The PDK used here is IHP SG13G2 with a modified .lib file: the timing, capacitance and power values were changed, while the .lef, .gds and wire RC files are unchanged. All results below are for the modified .lib, and differ from what the original PDK gives.

**config.mk**
```make
export PLATFORM = ihp-sg13g2
export DESIGN_NAME = seq_alu
export DESIGN_NICKNAME = d
export VERILOG_FILES = /design/src/rtl/seq_alu_pkg.sv /design/src/rtl/seq_alu_muldiv.sv /design/src/rtl/seq_alu.sv
export SDC_FILE = /design/constraint.sdc
export NUM_CORES = 1
export LEC_CHECK = 0
export BUFFER_PORTS_ARGS = -buffer_cell sg13g2_buf_1
export CAP_MARGIN = 15
export CORE_ASPECT_RATIO = 0.5
export CORE_MARGIN = 20
export CORE_UTILIZATION = 50
export DETAILED_ROUTE_END_ITERATION = 6
export LIB_FILES = /design/modified/sg13g2_stdcell_typ_1p20V_25C.lib
export PLACE_DENSITY = 0.64
export SLEW_MARGIN = 0
export SYNTH_ARGS = -nofsm -noshare
export SYNTH_HDL_FRONTEND = slang
export SYNTH_HIERARCHICAL = 1
export SYNTH_SLANG_ARGS = --single-unit
```
**constraint.sdc**
```tcl
create_clock -name clk -period 7.76 [get_ports clk]
set_clock_uncertainty 0.1 [all_clocks]
set_input_delay 0.388 -clock clk [delete_from_list [all_inputs] [get_ports clk]]
set_output_delay 0.388 -clock clk [all_outputs]
set_load 0.01 [all_outputs]
```
**src/rtl/seq_alu_pkg.sv**
```systemverilog
// seq_alu shared definitions: op codes, FSM encoding, flag indices.
// Divide ops are live only when SEQ_ALU_DIV_EN is defined.
package seq_alu_pkg;

  localparam logic [4:0] OP_ADDU = 5'b0_0000;
  localparam logic [4:0] OP_SUBU = 5'b0_0001;
  localparam logic [4:0] OP_ADD  = 5'b0_0010;
  localparam logic [4:0] OP_SUB  = 5'b0_0011;
  localparam logic [4:0] OP_AND  = 5'b0_0100;
  localparam logic [4:0] OP_OR   = 5'b0_0101;
  localparam logic [4:0] OP_XOR  = 5'b0_0110;
  localparam logic [4:0] OP_NOR  = 5'b0_0111;
  localparam logic [4:0] OP_LUI  = 5'b0_1000;
  localparam logic [4:0] OP_SLTU = 5'b0_1010;
  localparam logic [4:0] OP_SLT  = 5'b0_1011;
  localparam logic [4:0] OP_SRA  = 5'b0_1100;
  localparam logic [4:0] OP_SRL  = 5'b0_1101;
  localparam logic [4:0] OP_SLL  = 5'b0_1110;
  localparam logic [4:0] OP_MULU = 5'b1_0000;
  localparam logic [4:0] OP_MUL  = 5'b1_0001;
  localparam logic [4:0] OP_DIVU = 5'b1_0010;
  localparam logic [4:0] OP_DIV  = 5'b1_0011;

  localparam logic [1:0] S_IDLE = 2'd0;
  localparam logic [1:0] S_BUSY = 2'd1;
  localparam logic [1:0] S_DONE = 2'd2;

  localparam int F_ZERO  = 0;
  localparam int F_CARRY = 1;
  localparam int F_NEG   = 2;
  localparam int F_OVF   = 3;

endpackage

```
**src/rtl/seq_alu_muldiv.sv**
```systemverilog
// Iterative shift-add multiplier, one bit per cycle, on magnitudes.
// SEQ_ALU_DIV_EN adds a restoring divider sharing the same registers.
module seq_alu_muldiv
  import seq_alu_pkg::*;
#(
  parameter int WIDTH = 32
) (
  input  logic             clk,
  input  logic             rst,
  input  logic             i_start,
  input  logic             i_sgn,
`ifdef SEQ_ALU_DIV_EN
  input  logic             i_div,
`endif
  input  logic [WIDTH-1:0] i_a,
  input  logic [WIDTH-1:0] i_b,
  output logic             o_done,
  output logic [WIDTH-1:0] o_hi,
  output logic [WIDTH-1:0] o_lo,
  output logic             o_ovf
);

  localparam int CNT_W = $clog2(WIDTH + 1);

  logic             r_busy;
  logic [CNT_W-1:0] r_cnt;
  logic [WIDTH-1:0] r_hi;
  logic [WIDTH-1:0] r_lo;
  logic [WIDTH-1:0] r_m;
  logic             r_negp;
  logic             r_sgn;

  logic [WIDTH-1:0]   w_ma;
  logic [WIDTH-1:0]   w_mb;
  logic [WIDTH:0]     w_sum;
  logic [WIDTH-1:0]   w_hi_nx;
  logic [WIDTH-1:0]   w_lo_nx;
  logic [2*WIDTH-1:0] w_prod;

  assign w_ma = (i_sgn & i_a[WIDTH-1]) ? -i_a : i_a;
  assign w_mb = (i_sgn & i_b[WIDTH-1]) ? -i_b : i_b;
  assign w_sum = {1'b0, r_hi} + (r_lo[0] ? {1'b0, r_m} : '0);
  assign w_prod = r_negp ? -{r_hi, r_lo} : {r_hi, r_lo};
  assign o_done = r_busy & (r_cnt == CNT_W'(WIDTH));

`ifdef SEQ_ALU_DIV_EN
  logic             r_div;
  logic             r_negr;
  logic             r_bz;
  logic             r_dovf;
  logic [WIDTH-1:0] r_a;
  logic [WIDTH:0]   w_sh;
  logic [WIDTH-1:0] w_dif;

  assign w_sh  = {r_hi, r_lo[WIDTH-1]};
  assign w_dif = w_sh[WIDTH-1:0] - r_m;

  always_ff @(posedge clk) begin
    if (rst) begin
      r_div  <= 1'b0;
      r_negr <= 1'b0;
      r_bz   <= 1'b0;
      r_dovf <= 1'b0;
      r_a    <= '0;
    end else if (i_start) begin
      r_div  <= i_div;
      r_negr <= i_sgn & i_a[WIDTH-1];
      r_bz   <= (i_b == '0);
      r_dovf <= i_sgn & (i_a == {1'b1, {(WIDTH-1){1'b0}}})
                & (i_b == '1);
      r_a    <= i_a;
    end
  end
`endif

  always_comb begin
    w_hi_nx = w_sum[WIDTH:1];
    w_lo_nx = {w_sum[0], r_lo[WIDTH-1:1]};
`ifdef SEQ_ALU_DIV_EN
    if (r_div) begin
      if (w_sh >= {1'b0, r_m}) begin
        w_hi_nx = w_dif;
        w_lo_nx = {r_lo[WIDTH-2:0], 1'b1};
      end else begin
        w_hi_nx = w_sh[WIDTH-1:0];
        w_lo_nx = {r_lo[WIDTH-2:0], 1'b0};
      end
    end
`endif
  end

  always_comb begin
    o_lo  = w_prod[WIDTH-1:0];
    o_hi  = w_prod[2*WIDTH-1:WIDTH];
    o_ovf = r_sgn & (o_hi != {WIDTH{o_lo[WIDTH-1]}});
`ifdef SEQ_ALU_DIV_EN
    if (r_div) begin
      o_lo  = r_negp ? -r_lo : r_lo;
      o_hi  = r_negr ? -r_hi : r_hi;
      o_ovf = r_dovf;
      // x/0 reports the dividend back rather than the sign-fixed remainder
      if (r_bz) begin
        o_lo  = '1;
        o_hi  = r_a;
        o_ovf = 1'b1;
      end
    end
`endif
  end

  always_ff @(posedge clk) begin
    if (rst) begin
      r_busy <= 1'b0;
      r_cnt  <= '0;
      r_hi   <= '0;
      r_lo   <= '0;
      r_m    <= '0;
      r_negp <= 1'b0;
      r_sgn  <= 1'b0;
    end else if (i_start) begin
      r_busy <= 1'b1;
      r_cnt  <= '0;
      r_hi   <= '0;
      r_negp <= i_sgn & (i_a[WIDTH-1] ^ i_b[WIDTH-1]);
      r_sgn  <= i_sgn;
`ifdef SEQ_ALU_DIV_EN
      r_lo   <= i_div ? w_ma : w_mb;
      r_m    <= i_div ? w_mb : w_ma;
`else
      r_lo   <= w_mb;
      r_m    <= w_ma;
`endif
    end else if (r_busy) begin
      if (o_done) begin
        r_busy <= 1'b0;
      end else begin
        r_hi  <= w_hi_nx;
        r_lo  <= w_lo_nx;
        r_cnt <= r_cnt + 1'b1;
      end
    end
  end

endmodule

```
**src/rtl/seq_alu.sv**
```systemverilog
// Handshaked ALU: registered legacy ops plus iterative mul (div with
// SEQ_ALU_DIV_EN); results held until the consumer accepts them.
module seq_alu
  import seq_alu_pkg::*;
#(
  parameter int WIDTH = 32
) (
  input  logic             clk,
  input  logic             rst,
  input  logic             in_valid,
  output logic             in_ready,
  input  logic [4:0]       aluc,
  input  logic [WIDTH-1:0] a,
  input  logic [WIDTH-1:0] b,
  output logic             out_valid,
  input  logic             out_ready,
  output logic [WIDTH-1:0] r,
  output logic [WIDTH-1:0] r_hi,
  output logic             zero,
  output logic             carry,
  output logic             negative,
  output logic             overflow,
  output logic             illegal
);

  localparam int SHAMT_W = $clog2(WIDTH);

  logic [1:0]       r_state;
  logic [WIDTH-1:0] r_r;
  logic [WIDTH-1:0] r_rh;
  logic [3:0]       r_flags;
  logic             r_ill;

  logic               w_acc;
  logic               w_is_md;
  logic               w_ill;
  logic               w_nsel;
  logic               w_slt;
  logic [SHAMT_W-1:0] w_shamt;
  logic [WIDTH:0]     w_add;
  logic [WIDTH:0]     w_sub;
  logic [WIDTH:0]     w_sll;
  logic [WIDTH:0]     w_srl;
  logic [WIDTH:0]     w_sra;
  logic [WIDTH-1:0]   w_lr;
  logic [3:0]         w_lf;
  logic               w_md_done;
  logic               w_md_ovf;
  logic [WIDTH-1:0]   w_md_hi;
  logic [WIDTH-1:0]   w_md_lo;
  logic [3:0]         w_mf;

  assign in_ready = !rst & ((r_state == S_IDLE)
                  | ((r_state == S_DONE) & out_ready));
  assign w_acc = in_valid & in_ready;

  assign w_is_md = (aluc == OP_MULU) | (aluc == OP_MUL)
`ifdef SEQ_ALU_DIV_EN
                 | (aluc == OP_DIVU) | (aluc == OP_DIV)
`endif
                 ;
  assign w_ill = aluc[4] & !w_is_md;

  assign w_shamt = a[SHAMT_W-1:0];
  assign w_add = {1'b0, a} + {1'b0, b};
  assign w_sub = {1'b0, a} - {1'b0, b};
  assign w_slt = $signed(a) < $signed(b);
  // extra low/high bit captures the last bit shifted out
  assign w_sll = {1'b0, b} << w_shamt;
  assign w_srl = {b, 1'b0} >> w_shamt;
  assign w_sra = $signed({b, 1'b0}) >>> w_shamt;

  always_comb begin
    w_lr   = '0;
    w_lf   = '0;
    w_nsel = 1'b0;
    unique casez (aluc[3:0])
      4'b0000: begin
        w_lr = w_add[WIDTH-1:0];
        w_lf[F_CARRY] = w_add[WIDTH];
      end
      4'b0010: begin
        w_lr = w_add[WIDTH-1:0];
        w_lf[F_OVF] = (a[WIDTH-1] == b[WIDTH-1])
                    & (w_add[WIDTH-1] != a[WIDTH-1]);
      end
      4'b0001: begin
        w_lr = w_sub[WIDTH-1:0];
        w_lf[F_CARRY] = w_sub[WIDTH];
      end
      4'b0011: begin
        w_lr = w_sub[WIDTH-1:0];
        w_lf[F_OVF] = (a[WIDTH-1] != b[WIDTH-1])
                    & (w_sub[WIDTH-1] != a[WIDTH-1]);
      end
      4'b0100: w_lr = a & b;
      4'b0101: w_lr = a | b;
      4'b0110: w_lr = a ^ b;
      4'b0111: w_lr = ~(a | b);
      4'b100?: w_lr = {b[WIDTH/2-1:0], {(WIDTH/2){1'b0}}};
      4'b1011: begin
        w_lr = {{(WIDTH-1){1'b0}}, w_slt};
        w_nsel = 1'b1;
      end
      4'b1010: begin
        w_lr = {{(WIDTH-1){1'b0}}, w_sub[WIDTH]};
        w_lf[F_CARRY] = w_sub[WIDTH];
        w_nsel = 1'b1;
      end
      4'b1100: begin
        w_lr = w_sra[WIDTH:1];
        w_lf[F_CARRY] = w_sra[0];
      end
      4'b1101: begin
        w_lr = w_srl[WIDTH:1];
        w_lf[F_CARRY] = w_srl[0];
      end
      4'b111?: begin
        w_lr = w_sll[WIDTH-1:0];
        w_lf[F_CARRY] = w_sll[WIDTH];
      end
      default: ;
    endcase
    w_lf[F_ZERO] = (w_lr == '0);
    w_lf[F_NEG]  = w_nsel ? w_lr[0] : w_lr[WIDTH-1];
    if (aluc[4]) begin
      w_lr = '0;
      w_lf = '0;
    end
  end

  seq_alu_muldiv #(.WIDTH(WIDTH)) u_md (
    .clk     (clk),
    .rst     (rst),
    .i_start (w_acc & w_is_md),
    .i_sgn   (aluc[0]),
`ifdef SEQ_ALU_DIV_EN
    .i_div   (aluc[1]),
`endif
    .i_a     (a),
    .i_b     (b),
    .o_done  (w_md_done),
    .o_hi    (w_md_hi),
    .o_lo    (w_md_lo),
    .o_ovf   (w_md_ovf)
  );

  always_comb begin
    w_mf = '0;
    w_mf[F_ZERO] = (w_md_lo == '0);
    w_mf[F_NEG]  = w_md_lo[WIDTH-1];
    w_mf[F_OVF]  = w_md_ovf;
  end

  always_ff @(posedge clk) begin
    if (rst) begin
      r_state <= S_IDLE;
      r_r     <= '0;
      r_rh    <= '0;
      r_flags <= '0;
      r_ill   <= 1'b0;
    end else if (w_acc && w_is_md) begin
      r_state <= S_BUSY;
    end else if (w_acc) begin
      r_state <= S_DONE;
      r_r     <= w_lr;
      r_rh    <= '0;
      r_flags <= w_lf;
      r_ill   <= w_ill;
    end else if (r_state == S_BUSY && w_md_done) begin
      r_state <= S_DONE;
      r_r     <= w_md_lo;
      r_rh    <= w_md_hi;
      r_flags <= w_mf;
      r_ill   <= 1'b0;
    end else if (r_state == S_DONE && out_ready) begin
      r_state <= S_IDLE;
    end
  end

  assign out_valid = (r_state == S_DONE);
  assign r         = r_r;
  assign r_hi      = r_rh;
  assign zero      = r_flags[F_ZERO];
  assign carry     = r_flags[F_CARRY];
  assign negative  = r_flags[F_NEG];
  assign overflow  = r_flags[F_OVF];
  assign illegal   = r_ill;

endmodule

```
**ihp-sg13g2_excerpts/config.mk**
```make
# Some lines of ihp-sg13g2/config.mk
# The design's config.mk overrides what is set with ?=.
export DONT_USE_CELLS += \
sg13g2_lgcp_1 \
sg13g2_sighold \
sg13g2_slgcp_1 \
sg13g2_dfrbp_2
export MIN_ROUTING_LAYER    ?= Metal2
export MAX_ROUTING_LAYER    ?= Metal5
```
**ihp-sg13g2_excerpts/tech.lef**
```lef
# Some lines of ihp-sg13g2/lef/sg13g2_tech.lef
LAYER Metal1
  TYPE ROUTING ;
  DIRECTION HORIZONTAL ;
  PITCH 0.42 ;
  WIDTH 0.16 ;
END Metal1
LAYER Metal2
  TYPE ROUTING ;
  DIRECTION VERTICAL ;
  PITCH 0.48 ;
  WIDTH 0.20 ;
END Metal2
LAYER Metal3
  TYPE ROUTING ;
  DIRECTION HORIZONTAL ;
  PITCH 0.42 ;
  WIDTH 0.20 ;
END Metal3
LAYER Metal4
  TYPE ROUTING ;
  DIRECTION VERTICAL ;
  PITCH 0.48 ;
  WIDTH 0.20 ;
END Metal4
LAYER Metal5
  TYPE ROUTING ;
  DIRECTION HORIZONTAL ;
  PITCH 0.42 ;
  WIDTH 0.20 ;
END Metal5
# Some lines of ihp-sg13g2/lef/sg13g2_stdcell.lef
SITE CoreSite
  CLASS CORE ;
  SIZE 0.48 BY 3.78 ;
END CoreSite
```
**ihp-sg13g2_excerpts/setRC.tcl**
```tcl
# Some lines of ihp-sg13g2/setRC.tcl
# Resistance in kohm and capacitance in pF, per um of wire. Final timing uses extracted values instead.
set_layer_rc -layer Metal2 -resistance 2.53519E-03 -capacitance 1.69121E-04
set_layer_rc -layer Metal3 -resistance 1.54329E-03 -capacitance 1.82832E-04
set_layer_rc -layer Metal4 -resistance 6.31424E-04 -capacitance 1.66454E-04
set_layer_rc -layer Metal5 -resistance 6.84051E-04 -capacitance 8.57431E-05
set_wire_rc -signal -resistance 2.07259E-03 -capacitance 1.73072E-04
set_wire_rc -clock -resistance 2.48603E-03 -capacitance 1.44812E-04
```
**ihp-sg13g2_excerpts/modified/cells.lib**
```liberty
/* modified .lib (not the original values) */
/* An excerpt, not the whole library; the values are the modified ones that the flow read. Cells:
   for some kinds of gate, the type with the most total area after synthesis of run 1. Some cells of
   the worst setup path after layout of run 1 are included. Delay tables are given for some arcs of
   that path, cut to the rows and columns near its slews and loads. Where several tables fit an
   arc's edges, the slowest sets its delay; tables that set no delay on this path are left out. The
   other tables are samples, cut to their first index points. Other cells, attributes and tables are
   omitted. */
/* /design/modified/sg13g2_stdcell_typ_1p20V_25C.lib (modified) */
library (sg13g2_stdcell_typ_1p20V_25C) {
  delay_model : table_lookup;
  capacitive_load_unit (1,pf);
  leakage_power_unit : "1pW";
  time_unit : "1ns";
  voltage_unit : "1V";
  nom_voltage : 1.2;
  power_lut_template (POWER_7x7ds1) {
    variable_1 : input_transition_time;
    variable_2 : total_output_net_capacitance;
  }
  lu_table_template (TIMING_DELAY_7x7ds1) {
    variable_1 : input_net_transition;
    variable_2 : total_output_net_capacitance;
  }
  power_lut_template (passive_POWER_7x1ds1) {
    variable_1 : input_transition_time;
  }
  cell (sg13g2_a21o_1) {
    area : 12.7008;
    pin (X) {
      direction : "output";
      function : "((A1*A2)+B1)";
      timing () {
        related_pin : "A2";
        timing_sense : positive_unate;
        timing_type : combinational;
        when : "!B1";
        cell_rise (TIMING_DELAY_7x7ds1) {
          index_1 ("0.0186, 0.0966, 0.174");
          index_2 ("0.001, 0.0234");
          values ( \
            "0.120261, 0.220495", \
            "0.167434, 0.268269", \
            "0.201883, 0.304273" \
          );
        }
      }
    }
    pin (A1) {
      direction : "input";
      capacitance : 0.00211971;
    }
    pin (A2) {
      direction : "input";
      capacitance : 0.00218973;
    }
    pin (B1) {
      direction : "input";
      capacitance : 0.00205267;
    }
  }
  cell (sg13g2_a21oi_1) {
    area : 9.072;
    cell_leakage_power : 69.831;
    pin (Y) {
      direction : "output";
      function : "!((A1*A2)+B1)";
      internal_power () {
        related_pin : "B1";
        rise_power (POWER_7x7ds1) {
          index_1 ("0.0186, 0.0966");
          index_2 ("0.001, 0.0234, 0.039");
          values ( \
            "0.00213864, 0.00256534, 0.00252598", \
            "0.00208195, 0.00232801, 0.00237381" \
          );
        }
      }
    }
    pin (A1) {
      direction : "input";
      capacitance : 0.00235086;
    }
    pin (A2) {
      direction : "input";
      capacitance : 0.0023786;
    }
    pin (B1) {
      direction : "input";
      capacitance : 0.00224507;
    }
  }
  cell (sg13g2_and2_1) {
    area : 9.072;
    cell_leakage_power : 163.756;
    pin (X) {
      direction : "output";
      function : "(A*B)";
      timing () {
        related_pin : "A";
        timing_sense : positive_unate;
        timing_type : combinational;
        cell_rise (TIMING_DELAY_7x7ds1) {
          index_1 ("0.0186, 0.0966, 0.174");
          index_2 ("0.001, 0.0234, 0.039");
          values ( \
            "0.0895016, 0.182361, 0.24136", \
            "0.132958, 0.227131, 0.286027", \
            "0.161475, 0.256763, 0.315965" \
          );
        }
      }
    }
    pin (A) {
      direction : "input";
      capacitance : 0.00175437;
    }
    pin (B) {
      direction : "input";
      capacitance : 0.00174992;
    }
  }
  cell (sg13g2_buf_1) {
    area : 7.2576;
    cell_leakage_power : 118.039;
    pin (X) {
      direction : "output";
      function : "A";
      timing () {
        related_pin : "A";
        timing_sense : positive_unate;
        timing_type : combinational;
        cell_rise (TIMING_DELAY_7x7ds1) {
          index_1 ("0.0186, 0.0966");
          index_2 ("0.001, 0.0234, 0.039");
          values ( \
            "0.0780304, 0.181045, 0.249459", \
            "0.13027, 0.234288, 0.302814" \
          );
        }
      }
    }
    pin (A) {
      direction : "input";
      capacitance : 0.00167491;
    }
  }
  cell (sg13g2_dfrbpq_1) {
    area : 48.9888;
    cell_leakage_power : 347.151;
    pin (Q) {
      direction : "output";
      function : "IQ";
      timing () {
        related_pin : "CLK";
        timing_sense : non_unate;
        timing_type : rising_edge;
        cell_fall (TIMING_DELAY_7x7ds1) {
          index_1 ("0.0186, 0.0966");
          index_2 ("0.001, 0.0234");
          values ( \
            "0.152742, 0.207027", \
            "0.189975, 0.244384" \
          );
        }
      }
    }
    pin (CLK) {
      direction : "input";
      capacitance : 0.00207726;
      internal_power () {
        rise_power (passive_POWER_7x1ds1) {
          index_1 ("0.0186, 0.0966, 0.174");
          values ( \
            "0.00916884, 0.00884821, 0.00887013" \
          );
        }
      }
    }
    pin (D) {
      direction : "input";
      capacitance : 0.00106471;
    }
    pin (RESET_B) {
      direction : "input";
      capacitance : 0.00381499;
    }
    ff (IQ,IQN) {
      clear : "RESET_B'";
      clocked_on : "CLK";
      next_state : "D";
    }
  }
  cell (sg13g2_inv_1) {
    area : 5.4432;
    cell_leakage_power : 46.6224;
    pin (Y) {
      direction : "output";
      function : "!(A)";
      timing () {
        related_pin : "A";
        timing_sense : negative_unate;
        timing_type : combinational;
        cell_rise (TIMING_DELAY_7x7ds1) {
          index_1 ("0.0186, 0.0966");
          index_2 ("0.001, 0.0234");
          values ( \
            "0.0294075, 0.121403", \
            "0.0569618, 0.182152" \
          );
        }
      }
    }
    pin (A) {
      direction : "input";
      capacitance : 0.00217926;
    }
  }
  cell (sg13g2_mux2_1) {
    area : 18.144;
    cell_leakage_power : 229.095;
    pin (X) {
      direction : "output";
      function : "(!S*A0)+(S*A1)";
      timing () {
        related_pin : "A0";
        timing_sense : positive_unate;
        timing_type : combinational;
        cell_rise (TIMING_DELAY_7x7ds1) {
          index_1 ("0.0186, 0.0966");
          index_2 ("0.001, 0.0234");
          values ( \
            "0.0723191, 0.136964", \
            "0.104828, 0.169777" \
          );
        }
      }
    }
    pin (A0) {
      direction : "input";
      capacitance : 0.00225225;
    }
    pin (A1) {
      direction : "input";
      capacitance : 0.00233653;
    }
    pin (S) {
      direction : "input";
      capacitance : 0.00409075;
    }
  }
  cell (sg13g2_nand2_1) {
    area : 7.2576;
    cell_leakage_power : 91.8075;
    pin (Y) {
      direction : "output";
      function : "!(A*B)";
    }
    pin (A) {
      direction : "input";
      capacitance : 0.00216445;
    }
    pin (B) {
      direction : "input";
      capacitance : 0.00223359;
    }
  }
  cell (sg13g2_nand4_1) {
    area : 10.8864;
    pin (Y) {
      direction : "output";
      function : "!(A*B*C*D)";
      timing () {
        related_pin : "D";
        timing_sense : negative_unate;
        timing_type : combinational;
        cell_fall (TIMING_DELAY_7x7ds1) {
          index_1 ("0.0186, 0.0966, 0.174");
          index_2 ("0.001, 0.0234");
          values ( \
            "0.126923, 0.399162", \
            "0.166455, 0.443677", \
            "0.193545, 0.479557" \
          );
        }
      }
    }
    pin (A) {
      direction : "input";
      capacitance : 0.00215327;
    }
    pin (B) {
      direction : "input";
      capacitance : 0.00225775;
    }
    pin (C) {
      direction : "input";
      capacitance : 0.0022718;
    }
    pin (D) {
      direction : "input";
      capacitance : 0.00224951;
    }
  }
  cell (sg13g2_nor2_1) {
    area : 7.2576;
    cell_leakage_power : 82.0943;
    pin (Y) {
      direction : "output";
      function : "!(A+B)";
    }
    pin (A) {
      direction : "input";
      capacitance : 0.00203726;
    }
    pin (B) {
      direction : "input";
      capacitance : 0.00195577;
    }
  }
  cell (sg13g2_nor3_1) {
    area : 9.072;
    pin (Y) {
      direction : "output";
      function : "!(A+B+C)";
      timing () {
        related_pin : "B";
        timing_sense : negative_unate;
        timing_type : combinational;
        cell_rise (TIMING_DELAY_7x7ds1) {
          index_1 ("0.0966, 0.174, 0.3294");
          index_2 ("0.001, 0.0234");
          values ( \
            "0.103237, 0.319817", \
            "0.120293, 0.347892", \
            "0.142782, 0.401492" \
          );
        }
      }
    }
    pin (A) {
      direction : "input";
      capacitance : 0.00201736;
    }
    pin (B) {
      direction : "input";
      capacitance : 0.00202491;
    }
    pin (C) {
      direction : "input";
      capacitance : 0.00194217;
    }
  }
  cell (sg13g2_o21ai_1) {
    area : 9.072;
    cell_leakage_power : 159.566;
    pin (Y) {
      direction : "output";
      function : "!((A1+A2)*B1)";
      timing () {
        related_pin : "B1";
        timing_sense : negative_unate;
        timing_type : combinational;
        when : "(!A1 * A2)";
        cell_fall (TIMING_DELAY_7x7ds1) {
          index_1 ("0.0186, 0.0966, 0.174");
          index_2 ("0.001, 0.0234");
          values ( \
            "0.0259526, 0.106608", \
            "0.0436209, 0.140169", \
            "0.053003, 0.168859" \
          );
        }
      }
      internal_power () {
        related_pin : "B1";
        rise_power (POWER_7x7ds1) {
          index_1 ("0.0186, 0.0966");
          index_2 ("0.001, 0.0234");
          values ( \
            "0.00139817, 0.00182217", \
            "0.00127155, 0.00162731" \
          );
        }
      }
    }
    pin (A1) {
      direction : "input";
      capacitance : 0.00273096;
    }
    pin (A2) {
      direction : "input";
      capacitance : 0.00270589;
    }
    pin (B1) {
      direction : "input";
      capacitance : 0.0025998;
    }
  }
  cell (sg13g2_or2_1) {
    area : 9.072;
    cell_leakage_power : 80.4265;
    pin (X) {
      direction : "output";
      function : "(A+B)";
    }
    pin (A) {
      direction : "input";
      capacitance : 0.00187625;
    }
    pin (B) {
      direction : "input";
      capacitance : 0.00174581;
    }
  }
  cell (sg13g2_or4_1) {
    area : 14.5152;
    pin (X) {
      direction : "output";
      function : "(A+B+C+D)";
      timing () {
        related_pin : "D";
        timing_sense : positive_unate;
        timing_type : combinational;
        cell_fall (TIMING_DELAY_7x7ds1) {
          index_1 ("0.0186, 0.0966, 0.174, 0.3294");
          index_2 ("0.001, 0.0234");
          values ( \
            "0.187154, 0.302494", \
            "0.221546, 0.337357", \
            "0.253429, 0.369771", \
            "0.30426, 0.422693" \
          );
        }
      }
    }
    pin (A) {
      direction : "input";
      capacitance : 0.00196677;
    }
    pin (B) {
      direction : "input";
      capacitance : 0.00189783;
    }
    pin (C) {
      direction : "input";
      capacitance : 0.00187294;
    }
    pin (D) {
      direction : "input";
      capacitance : 0.00181054;
    }
  }
  cell (sg13g2_tiehi) {
    area : 7.2576;
    cell_leakage_power : 50.5175;
    pin (L_HI) {
      direction : "output";
      function : "1";
    }
  }
  cell (sg13g2_xnor2_1) {
    area : 14.5152;
    cell_leakage_power : 161.657;
    pin (Y) {
      direction : "output";
      function : "!(A^B)";
      timing () {
        related_pin : "B";
        timing_sense : non_unate;
        timing_type : combinational;
        cell_rise (TIMING_DELAY_7x7ds1) {
          index_1 ("0.0966, 0.174");
          index_2 ("0.0648, 0.108");
          values ( \
            "0.610073, 0.943775", \
            "0.657318, 0.990775" \
          );
        }
      }
    }
    pin (A) {
      direction : "input";
      capacitance : 0.00393525;
    }
    pin (B) {
      direction : "input";
      capacitance : 0.00356182;
    }
  }
}
```
Results with the modified .lib:
Cells and area after synthesis of run 1, for the excerpt's cell types.
Cells by type: dfrbpq_1 (count 176, total area 8622.0 µm²); o21ai_1 (count 379, total area 3438.3 µm²); a21oi_1 (count 335, total area 3039.1 µm²); nor2_1 (count 410, total area 2975.6 µm²); buf_1 (count 368, total area 2670.8 µm²); nand2_1 (count 364, total area 2641.8 µm²); xnor2_1 (count 160, total area 2322.4 µm²); mux2_1 (count 124, total area 2249.9 µm²); nor3_1 (count 138, total area 1251.9 µm²); inv_1 (count 164, total area 892.7 µm²); a21o_1 (count 64, total area 812.9 µm²); nand4_1 (count 64, total area 696.7 µm²); and2_1 (count 65, total area 589.7 µm²); or2_1 (count 60, total area 544.3 µm²); or4_1 (count 29, total area 420.9 µm²); tiehi (count 2, total area 14.5 µm²); other types (24) (count 1006, total area 12941.5 µm²); all cells (count 3908, total area 46125.1 µm²).

Worst setup path after layout of run 1, arc by arc. Extracted parasitics: loads include the wires, and delays are computed at the effective capacitance, not at the whole load.

Path type: register -> register. Launch clock arrival: 0.4428 ns.

Arcs: dfrbpq_1 (pins CLK to Q, transitions rise to fall, input wire delay 0.0000 ns, input slew 0.0341 ns, fanout 4, load capacitance 0.0222 pF, arc delay 0.2114 ns); or4_1 (pins A to X, transitions fall to fall, input wire delay 0.0002 ns, input slew 0.0749 ns, fanout 4, load capacitance 0.0137 pF, arc delay 0.3384 ns); or4_1 (pins D to X, transitions fall to fall, input wire delay 0.0002 ns, input slew 0.1011 ns, fanout 3, load capacitance 0.0118 pF, arc delay 0.2794 ns); nor4_2 (pins D to Y, transitions fall to rise, input wire delay 0.0001 ns, input slew 0.0920 ns, fanout 3, load capacitance 0.0097 pF, arc delay 0.1477 ns); nand4_1 (pins C to Y, transitions rise to fall, input wire delay 0.0001 ns, input slew 0.1545 ns, fanout 4, load capacitance 0.0186 pF, arc delay 0.4077 ns); nor4_2 (pins C to Y, transitions fall to rise, input wire delay 0.0003 ns, input slew 0.3605 ns, fanout 6, load capacitance 0.0594 pF, arc delay 0.5874 ns); nand2_2 (pins A to Y, transitions rise to fall, input wire delay 0.0029 ns, input slew 0.5878 ns, fanout 2, load capacitance 0.0047 pF, arc delay 0.1755 ns); nor3_1 (pins B to Y, transitions fall to rise, input wire delay 0.0000 ns, input slew 0.1500 ns, fanout 2, load capacitance 0.0067 pF, arc delay 0.1722 ns); nand2b_1 (pins B to Y, transitions rise to fall, input wire delay 0.0000 ns, input slew 0.1436 ns, fanout 3, load capacitance 0.0141 pF, arc delay 0.2114 ns); nand2_1 (pins B to Y, transitions fall to rise, input wire delay 0.0002 ns, input slew 0.1601 ns, fanout 3, load capacitance 0.0113 pF, arc delay 0.1666 ns); xnor2_1 (pins B to Y, transitions rise to rise, input wire delay 0.0000 ns, input slew 0.1333 ns, fanout 5, load capacitance 0.0754 pF, arc delay 0.7129 ns); nand4_1 (pins A to Y, transitions rise to fall, input wire delay 0.0019 ns, input slew 0.8517 ns, fanout 1, load capacitance 0.0106 pF, arc delay 0.4942 ns); nor2b_1 (pins A to Y, transitions fall to rise, input wire delay 0.0002 ns, input slew 0.4006 ns, fanout 1, load capacitance 0.0042 pF, arc delay 0.1332 ns); nand4_1 (pins D to Y, transitions rise to fall, input wire delay 0.0000 ns, input slew 0.1156 ns, fanout 1, load capacitance 0.0040 pF, arc delay 0.2104 ns); a21oi_1 (pins A2 to Y, transitions fall to rise, input wire delay 0.0000 ns, input slew 0.1448 ns, fanout 1, load capacitance 0.0056 pF, arc delay 0.1748 ns); a21oi_2 (pins A2 to Y, transitions rise to fall, input wire delay 0.0000 ns, input slew 0.1161 ns, fanout 1, load capacitance 0.0266 pF, arc delay 0.1908 ns); nand3_1 (pins A to Y, transitions fall to rise, input wire delay 0.0011 ns, input slew 0.1459 ns, fanout 1, load capacitance 0.0062 pF, arc delay 0.1216 ns); a21o_1 (pins A2 to X, transitions rise to rise, input wire delay 0.0001 ns, input slew 0.1446 ns, fanout 1, load capacitance 0.0090 pF, arc delay 0.2252 ns); o21ai_1 (pins B1 to Y, transitions rise to fall, input wire delay 0.0001 ns, input slew 0.0748 ns, fanout 1, load capacitance 0.0029 pF, arc delay 0.0465 ns); a21o_1 (pins B1 to X, transitions fall to fall, input wire delay 0.0000 ns, input slew 0.0439 ns, fanout 1, load capacitance 0.0021 pF, arc delay 0.1473 ns).

Data arrival time: 5.6052 ns. Required time: 7.9908 ns. Slack: 2.3856 ns.

Results with the modified .lib:
==> results of run 1 <==
==> cells by family (layout without fill, tap and decap cells) <==
group	after synthesis	count (layout)	share of synthesized area
other	2	176	0.000315
buffers and inverters	725	794	0.126
multiplexers	172	172	0.0884
flip-flops	176	176	0.187
AND/OR/NAND/NOR	1574	1574	0.298
AO/OA/AOI/OAI	1009	1009	0.222
XOR/XNOR	250	250	0.0787
==> layer usage <==
metal	global-route usage	share of wire	vias to the layer above	routed length (um)
Metal5	0.00446	0.014	-	1930
Metal4	0.0149	0.088	132	12500
Metal3	0.250	0.47	1755	66000
Metal2	0.329	0.43	13700	60800
Metal1	-	-	13900	-
==> metrics by stage <==
step	setup WS, ns	utilization	power, mW	hold slack, ns	area (sq um)
2_1_floorplan	3.83	-	1.47	0.179	47400
3_3_place_gp	2.43	0.513	1.65	0.186	46600
3_5_place_dp	2.37	0.513	1.66	0.187	46600
4_1_cts	2.45	0.538	2.83	0.0291	48900
5_1_grt	2.05	0.538	2.95	0.0391	48900
6_report	2.39	0.538	2.85	0.0640	48900
==> area by class of cell <==
type / count / area share
Clock buffer: 49 / 0.0455
Clock inverter: 16 / 0.00178
Inverter: 167 / 0.0187
Multi-Input combinational cell: 3005 / 0.648
Sequential cell: 176 / 0.176
Tie cell: 176 / 0.0261
Timing Repair Buffer: 562 / 0.0834
==> critical path, stage by stage (launching register included) <==
cell and delay (ns):
dfrbpq_1 0.21, or4_1 0.34, or4_1 0.28, nor4_2 0.15, nand4_1 0.41, nor4_2 0.59, nand2_2 0.18, nor3_1 0.17
nand2b_1 0.21, nand2_1 0.17, xnor2_1 0.71, nand4_1 0.49, nor2b_1 0.13, nand4_1 0.21, a21oi_1 0.17, a21oi_2 0.19
nand3_1 0.12, a21o_1 0.23, o21ai_1 0.05, a21o_1 0.15
==> sequential cells by signal, indices dropped and copies added, names as in the netlist <==
name / cells
r: 32
r_hi: 32
u_md/r_hi: 32
u_md/r_lo: 32
u_md/r_m: 32
u_md/r_cnt: 6
r_flags: 4
r_state: 2
illegal: 1
u_md/r_busy: 1
u_md/r_negp: 1
u_md/r_sgn: 1
==> power breakdown <==
| group | internal [mW] | switching (mW) |
|---|---|---|
| Clock | 0.862 | 0.313 |
| Sequential | 1.03 | 0.00689 |
| Combinational | 0.217 | 0.417 |
| Total | 2.11 | 0.737 |
==> path summary, 6_finish.rpt <==
path | slack, ns | end | cells past startpoint | from
max | 2.39 | r_flags[3]$_SDFFE_PP0P_ | 19 | u_md/r_lo[0]$_SDFFE_PP0P_
min reg2reg | 0.20 | u_md/r_m[27]$_SDFFE_PP0P_ | 2 | u_md/r_m[27]$_SDFFE_PP0P_
min | 0.06 | u_md/r_m[27]$_SDFFE_PP0P_ | 2 | rst
max reg2reg | 2.39 | r_flags[3]$_SDFFE_PP0P_ | 19 | u_md/r_lo[0]$_SDFFE_PP0P_
==> layout by cell type, fill, tap and decap left out, types with 48 or more instances in the layout <==
cell / instances
nand3_1: 129
tiehi: 176
or2_1: 60
nor3_1: 138
nor4_1: 58
o21ai_1: 379
xor2_1: 90
nand4_1: 64
nor2b_1: 54
mux2_1: 124
buf_16: 49
nand2_1: 364
nor2_1: 410
mux4_1: 48
nand2b_1: 94
inv_1: 180
buf_1: 562
a22oi_1: 111
dfrbpq_1: 176
and2_1: 65
a221oi_1: 111
a21o_1: 64
xnor2_1: 160
a21oi_1: 335
==> flow_summary.json, run 1 <==
{
  "status": "finished with violations",
  "failed_checks": "fanout limit",
  "cts_setup_buffers": 0,
  "syn_area_sq_mm": 0.0461,
  "tns_ns": 0,
  "routed_wl_um": 141000,
  "maxSlewHeadroom": 0.660,
  "nWellTaps": 0,
  "placedCellCount": 4086,
  "drive_gt1_frac": 0.0178,
  "crit_type": "register to register",
  "vdd_drop_max_mv": 3.63,
  "cts.sinks": 176,
  "vias": 29500,
  "hold_class": "input pin to register",
  "ant_nets": 0,
  "synth-seq-cells": 176,
  "synth_top_cell_by_area": "dfrbpq_1",
  "regArea_sq_mm": 0.00862,
  "drt_first_pass_iters": 5,
  "cts_root_buf": "buf_16",
  "hpwlAfterDp_um": 117000,
  "seq_area_frac_synth": 0.187,
  "clk_pin_slew_ns": 0.03,
  "synthFlopType": "dfrbpq_1",
  "rsz0062_at_grt": "no",
  "arrival_ns": 5.61,
  "fin_nets": 4210,
  "grt_usage": 0.147,
  "startpoint_type": "register",
  "clock_latency_ns": 0.45,
  "port_buffers": 143,
  "finalSetupViolCount": 0,
  "synthCells": 3908,
  "dieArea_sq_mm": 0.120,
  "grt_pass1_vias": 27600,
  "cts_resized": 0,
  "synth_area_per_cell_sq_um": 11.8,
  "post-route-period-util": 0.693,
  "start_util": 0.508,
  "viasPerCell": 7.11,
  "synth.most_common_cell": "nor2_1",
  "yosysWarnings": 4,
  "worstMarginPinSlew_ns": 0.852,
  "num-fill-cells": 5470,
  "core_area_sq_mm": 0.0908,
  "antenna_found_initial": 0,
  "period_minus_slack_ns": 5.37,
  "cts_buffers": 49,
  "synthTopCellsByCount": "410 x nor2_1, 379 x o21ai_1, 368 x buf_1",
  "globalplace.congestion": 0.620,
  "die_x_um": 470,
  "power.leakage_nw": 2470,
  "maxCapViolations": 0,
  "cts_tree": "done",
  "final_max_slew_viol_count": 0,
  "rows": 56,
  "synth_area_leaders": "dfrbpq_1 19%, o21ai_1 7.5%, a21oi_1 6.6%",
  "crit_required_ns": 7.99,
  "area_growth_pct": 6.01,
  "power.density_mw_per_mm2": 58.3,
  "die_height_um": 255,
  "clock_path_buffers": 3,
  "cts_max_level": 5,
  "grt_pass1_wl_um": 207000,
  "cts_hold_buf": 0,
  "antenna_cells": 0,
  "crit_path_max_fanout": 6,
  "grt_max_degree": 17,
  "multi_input_area_sq_mm": 0.0317,
  "ios": 144,
  "drt_iter0_drc": 2601,
  "drc_errors": 0,
  "yosysUniqueCellTypes": 40,
  "fmaxAchievable_ghz": 0.186,
  "netlist.area_leader.share": 0.187,
  "instances_no_fill": 4151,
  "wl_per_cell_um": 34.0,
  "timing.final.hold_violations": 0,
  "cp-end-kind": "register",
  "gr-total-overflow": 0,
  "drv_fanout": 1
}
Note: power is estimated with default switching activity, not from simulation.
==> run 2, diff against run 1 <==
--- a/config.mk
+++ b/config.mk
@@ -5,6 +5,7 @@
 export SDC_FILE = /design/constraint.sdc
 export NUM_CORES = 1
 export LEC_CHECK = 0
+export ABC_AREA = 1
 export BUFFER_PORTS_ARGS = -buffer_cell sg13g2_buf_1
 export CAP_MARGIN = 15
 export CORE_ASPECT_RATIO = 0.5
==> constraint.sdc (replaced) <==
create_clock -name clk -period 5.6 [get_ports clk]
set_clock_uncertainty 0.1 [all_clocks]
set_input_delay 0.28 -clock clk [delete_from_list [all_inputs] [get_ports clk]]
set_output_delay 0.28 -clock clk [all_outputs]
set_load 0.01 [all_outputs]
Results with the modified .lib:
==> run 2 against run 1 <==
The run still ends with fanout limit unresolved. Combinational power up 0.6%. Clock power up 37%. Hold slack worse by 0.0064 ns. Maximum frequency is 22% higher. Final cell count fell by 6.8%. Power rose by 30%. Critical path depth grew 9.
==> flow_summary.json, run 2 <==
{
  "finalSetupViolCount": 0,
  "syn_area_sq_mm": 0.0386,
  "failed_checks": "fanout limit",
  "viasPerCell": 6.22,
  "grt_usage": 0.136,
  "yosysWarnings": 4,
  "arrival_ns": 4.61,
  "cts.sinks": 176,
  "min_path_cells": 2,
  "final_cell_mix": "665 x nor2_1, 485 x o21ai_1, 379 x buf_1",
  "clk_pin_slew_ns": 0.04,
  "grt_pass1_wl_um": 163000,
  "cp-end-kind": "register",
  "period_minus_slack_ns": 4.40,
  "cts_hold_buf": 0,
  "metal4_usage": 0.00924,
  "tns_ns": 0,
  "start_util": 0.510,
  "drt_first_pass_iters": 5,
  "drv_fanout": 1,
  "rr_endpoint": "r_flags[3]$_SDFFE_PP0P_",
  "r2r_slack_ns": 1.20,
  "num-fill-cells": 4678,
  "r2r-start": "u_md/r_lo[2]$_SDFFE_PP0P_",
  "fmaxAchievable_ghz": 0.227,
  "worstRegToRegCells": 28,
  "synth.most_common_cell": "nor2_1",
  "power.density_mw_per_mm2": 88.6,
  "yosysUniqueCellTypes": 38,
  "nWellTaps": 0,
  "antenna_found_initial": 0,
  "timing.final.hold_violations": 0,
  "synth_area_per_cell_sq_um": 10.9,
  "core_area_sq_mm": 0.0757,
  "seq_area_frac_synth": 0.223,
  "rsz0062_at_grt": "no",
  "crit_type": "register to register",
  "cts_tree": "done",
  "cts_max_level": 5,
  "crit_top_cell": "nor2_1",
  "hpwlAfterDp_um": 92600,
  "antenna_cells": 0,
  "grt_pass1_vias": 23100,
  "cts_root_buf": "buf_16",
  "drc_errors": 0,
  "ios": 144,
  "whs_endpoint": "u_md/r_lo[26]$_SDFFE_PP0P_",
  "hold_class": "input pin to register",
  "status": "finished with violations",
  "ant_nets": 0,
  "drt_iter0_drc": 1744,
  "crit_path_max_fanout": 6,
  "layout_commonest_cell": "nor2_1",
  "final_max_slew_viol_count": 0,
  "worstMarginPinSlew_ns": 0.662,
  "synthCells": 3532,
  "wl_per_cell_um": 28.5,
  "rows": 51,
  "routed_wl_um": 110000,
  "synth_area_leaders": "dfrbpq_1 22%, nor2_1 12%, o21ai_1 11%",
  "maxCapViolations": 0,
  "post-route-period-util": 0.785,
  "fin_nets": 3927,
  "cts_resized": 0,
  "synth-seq-cells": 176,
  "synthFlopType": "dfrbpq_1",
  "maxSlewHeadroom": 0.736,
  "die_height_um": 237,
  "netlist.area_leader.share": 0.223,
  "hp-start": "rst",
  "grt_max_degree": 17,
  "cts_buffers": 49,
  "placedCellCount": 3803,
  "metal3_usage": 0.232,
  "die_x_um": 433,
  "cts_setup_buffers": 0,
  "crit_required_ns": 5.81,
  "gr-total-overflow": 0,
  "power.leakage_nw": 2000,
  "use_metal2": 0.312,
  "clock_latency_ns": 0.45,
  "instances_no_fill": 3868,
  "startpoint_type": "register",
  "globalplace.congestion": 0.639,
  "port_buffers": 143,
  "clock_path_buffers": 3,
  "vias": 24000,
  "cpPeakStageDelay_ns": 0.46,
  "synth_top_cell_by_area": "dfrbpq_1",
  "dieArea_sq_mm": 0.102,
  "area_growth_pct": 8.22,
  "slowest_stage": "nand3b_1",
  "vdd_drop_max_mv": 3.09,
  "drive_gt1_frac": 0.0796,
  "finalPower_mw": 3.70,
  "grt_busiest_layer": "Metal2",
  "synthTopCellsByCount": "665 x nor2_1, 485 x o21ai_1, 360 x inv_1"
}
-- run 2: metal layers --
metal,up-vias,wire length [um]
Metal1,12000,-
Metal2,10900,50000
Metal3,1091,51500
Metal4,47,8310
Metal5,-,413
-- run 2: logic make-up after synthesis --
family / share of synthesized area
buf+inv: 0.144
simple gates: 0.355
flops: 0.223
mux: 0.00423
xor+xnor: 0.0515
compound gates: 0.222
other cells: 0.000376
-- run 2: worst max-delay path by stage --
stage               slack, ns                 startpoint                 endpoint
detailed placement       1.09                       a[0]  r_flags[0]$_SDFFE_PP0P_
CTS                      1.19  u_md/r_lo[2]$_SDFFE_PP0P_  r_flags[3]$_SDFFE_PP0P_
floorplan                2.38  u_md/r_lo[0]$_SDFFE_PP0P_  r_flags[3]$_SDFFE_PP0P_
global route             0.65  u_md/r_lo[2]$_SDFFE_PP0P_  r_flags[3]$_SDFFE_PP0P_
finish                   1.20  u_md/r_lo[2]$_SDFFE_PP0P_  r_flags[3]$_SDFFE_PP0P_
global placement         1.13                       a[1]  r_flags[0]$_SDFFE_PP0P_
-- run 2: per-stage QoR --
stage | area [sq um] | hold slack, ns | util | setup slack (ns)
floorplan | 39900 | 0.172 | - | 2.38
global placement | 39500 | 0.187 | 0.522 | 1.13
detailed placement | 39500 | 0.186 | 0.522 | 1.09
CTS | 41800 | 0.0394 | 0.552 | 1.19
global route | 41800 | 0.0461 | 0.552 | 0.647
finish | 41800 | 0.0576 | 0.552 | 1.20
-- run 2: cell type report --
| class | count | area [sq um] | share of cell area |
|---|---|---|---|
| timing repair buffer | 382 | 2780 | 0.0664 |
| multi-input combinational | 2666 | 24400 | 0.585 |
| clock inverter | 16 | 87.1 | 0.00208 |
| clock buffer | 49 | 2220 | 0.0532 |
| sequential | 176 | 8620 | 0.206 |
| inverter | 403 | 2380 | 0.0568 |
| tie | 176 | 1280 | 0.0306 |
-- run 2: critical path, delay by kind of cell, from the launching register on --
| kind | cells | cell delay (ns) |
|---|---|---|
| simple gates | 23 | 3.29 |
| compound gates | 4 | 0.37 |
| buf+inv | 1 | 0.30 |
| flops | 1 | 0.21 |
-- run 2: power by group --
group | switching [mW] | internal (mW) | total [mW]
Clock | 0.419 | 1.19 | 1.62
Sequential | 0.0122 | 1.44 | 1.45
Combinational | 0.443 | 0.196 | 0.639
==> run 3, diff against run 2 <==
==> constraint.sdc (replaced) <==
create_clock -name clk -period 4.6 [get_ports clk]
set_clock_uncertainty 0.1 [all_clocks]
set_input_delay 0.23 -clock clk [delete_from_list [all_inputs] [get_ports clk]]
set_output_delay 0.23 -clock clk [all_outputs]
set_load 0.01 [all_outputs]
Results with the modified .lib:
==> run 3 against run 2 <==
Worst setup slack lost 0.87 ns. The flow still finishes with violations (fanout limit). First-iteration DRC count up 4.0%. Final cell count rose by 1.6%. Sequential cell count is the same. Hold slack gained 0.013 ns. Clock power grew 22%. Via count increased by 2.0%. Maximum frequency up 3.1%. Power rose by 22%. Global-route usage is 0.13 points higher. Critical path depth shrank 5. Critical path type unchanged.
==> flow_summary.json, run 3 (synthesis gave the netlist of run 2 again) <==
{
  "nWellTaps": 0,
  "power.leakage_nw": 1960,
  "grt_max_degree": 17,
  "drv_fanout": 1,
  "cts_root_buf": "buf_16",
  "antenna_cells": 0,
  "die_x_um": 433,
  "fin_nets": 3990,
  "routed_wl_um": 111000,
  "startpoint_type": "register",
  "ant_nets": 0,
  "area_growth_pct": 9.72,
  "seq_power_share": 0.390,
  "vias": 24500,
  "worstRegToRegCells": 23,
  "start_util": 0.510,
  "final_util": 0.560,
  "cts.sinks": 176,
  "hold_class": "input pin to register",
  "vdd_drop_max_mv": 4.61,
  "min_path_cells": 4,
  "gr-total-overflow": 0,
  "drt_first_pass_iters": 5,
  "layout_commonest_cell": "nor2_1",
  "rsz0062_at_grt": "yes",
  "crit_required_ns": 4.84,
  "post-route-period-util": 0.928,
  "power.density_mw_per_mm2": 107,
  "wl_metal4_um": 8490,
  "finalSetupViolCount": 0,
  "p_int_mw": 3.46,
  "maxCapViolations": 0,
  "highest_layer": "Metal5",
  "port_buffers": 143,
  "status": "finished with violations",
  "wirelength_metal2_um": 49900,
  "ios": 144,
  "failed_checks": "fanout limit",
  "grt_pass1_wl_um": 164000,
  "cp-end-kind": "register",
  "globalplace.congestion": 0.647,
  "p_sw_mw": 1.07,
  "viasPerCell": 6.24,
  "drc_errors": 0,
  "rows": 51,
  "die_height_um": 237,
  "drive_gt1_frac": 0.0860,
  "switching_share": 0.237,
  "wl_per_cell_um": 28.2,
  "drt_iter0_drc": 1813,
  "wl_metal3_um": 51500,
  "maxSlewHeadroom": 0.686,
  "core_area_sq_mm": 0.0757,
  "worstMarginPinSlew_ns": 0.788,
  "whs_ns": 0.0708,
  "clock_path_buffers": 3,
  "timing.final.hold_violations": 0,
  "arrival_ns": 4.50,
  "clk_pin_slew_ns": 0.03,
  "crit_path_max_fanout": 4,
  "dieArea_sq_mm": 0.102,
  "crit_type": "register to register",
  "clock_latency_ns": 0.45,
  "antenna_found_initial": 0,
  "grt_pass1_vias": 23200,
  "cts_max_level": 5,
  "hpwlAfterDp_um": 93400,
  "combPwrFrac": 0.176,
  "fmaxAchievable_ghz": 0.234,
  "grt_usage": 0.137,
  "clkPwrFrac": 0.434,
  "final_cell_mix": "655 x nor2_1, 485 x o21ai_1, 434 x buf_1",
  "final_max_slew_viol_count": 0,
  "period_minus_slack_ns": 4.27,
  "num-fill-cells": 4705,
  "cts_buffers": 49,
  "cts_tree": "done",
  "tns_ns": 0
}
==> run 3: changes by cell type in the layout (fill, tap and decap cells not counted), sizes merged <==
cell and change:
buf +62, dlygate4sd3 +1
==> run 3: per-stage QoR <==
stage	power [mW]	setup WS (ns)	instances	instance area (sq um)
2_1_floorplan	2.30	1.38	3706	39900
3_3_place_gp	2.54	0.322	3839	39800
3_5_place_dp	2.54	0.306	3839	39800
4_1_cts	4.51	0.296	3905	42100
5_1_grt	4.70	-0.0666	3931	42400
6_report	4.53	0.333	3931	42400
==> run 3: critical path, stage by stage, from the launching register on <==
cell and delay (ns):
dfrbpq_2 0.19, nor3_2 0.15, nand3_1 0.22, nor4_2 0.20, nand2_2 0.13, nor2b_2 0.07
nand2_2 0.09, nor3_2 0.18, nand2_2 0.13, nor3_2 0.13, nand2_2 0.12, nor4_2 0.23
nand3b_1 0.21, nor2_1 0.10, nor3_1 0.05, nor2_1 0.29, inv_2 0.14, buf_1 0.33
nor4_1 0.21, nand4_1 0.39, nor3_1 0.23, nor2_1 0.10, nor2b_2 0.11, nor2b_2 0.04
==> run 3: routing by layer <==
metal	vias to the layer above	track usage
Metal1	12200	-
Metal2	11100	0.316
Metal3	1200	0.234
Metal4	63	0.00794
Metal5	-	0.00194
==> run 3: worst paths after layout <==
| kind | start | endpoint | slack (ns) |
|---|---|---|---|
| setup / recovery | u_md/r_lo[1]$_SDFFE_PP0P_ | r_flags[0]$_SDFFE_PP0P_ | 0.33 |
| hold reg to reg | r_hi[13]$_SDFFE_PP0P_ | r_hi[13]$_SDFFE_PP0P_ | 0.19 |
| setup reg to reg | u_md/r_lo[1]$_SDFFE_PP0P_ | r_flags[0]$_SDFFE_PP0P_ | 0.33 |
| hold / removal | rst | r[7]$_SDFFE_PP0P_ | 0.07 |
==> run 3: cell type report <==
cell class,instances,area (sq um),share of cell area
flip-flops and latches,176,8630,0.204
tie cells,176,1280,0.0301
inverters,403,2380,0.0561
clock inverters,16,87.1,0.00205
clock buffers,49,2220,0.0524
multi-input cells,2666,24500,0.579
repair buffers,445,3260,0.0768
==> run 3: repair_timing <==
item,in CTS,in global routing
endpoints found under the hold margin,1,0
setup buffers,0,26
setup endpoints to repair,0,2
resized for setup,0,23
hold buffers,1,0
==> run 3: power groups by stage <==
| stage | registers [mW] | logic (mW) | clock network, mW |
|---|---|---|---|
| detailed placement | 1.78 | 0.758 | 0 |
| floorplan | 1.78 | 0.520 | 0 |
| finish | 1.76 | 0.797 | 1.97 |
| global placement | 1.78 | 0.752 | 0 |
| global route | 1.77 | 0.882 | 2.05 |
| CTS | 1.76 | 0.762 | 1.98 |
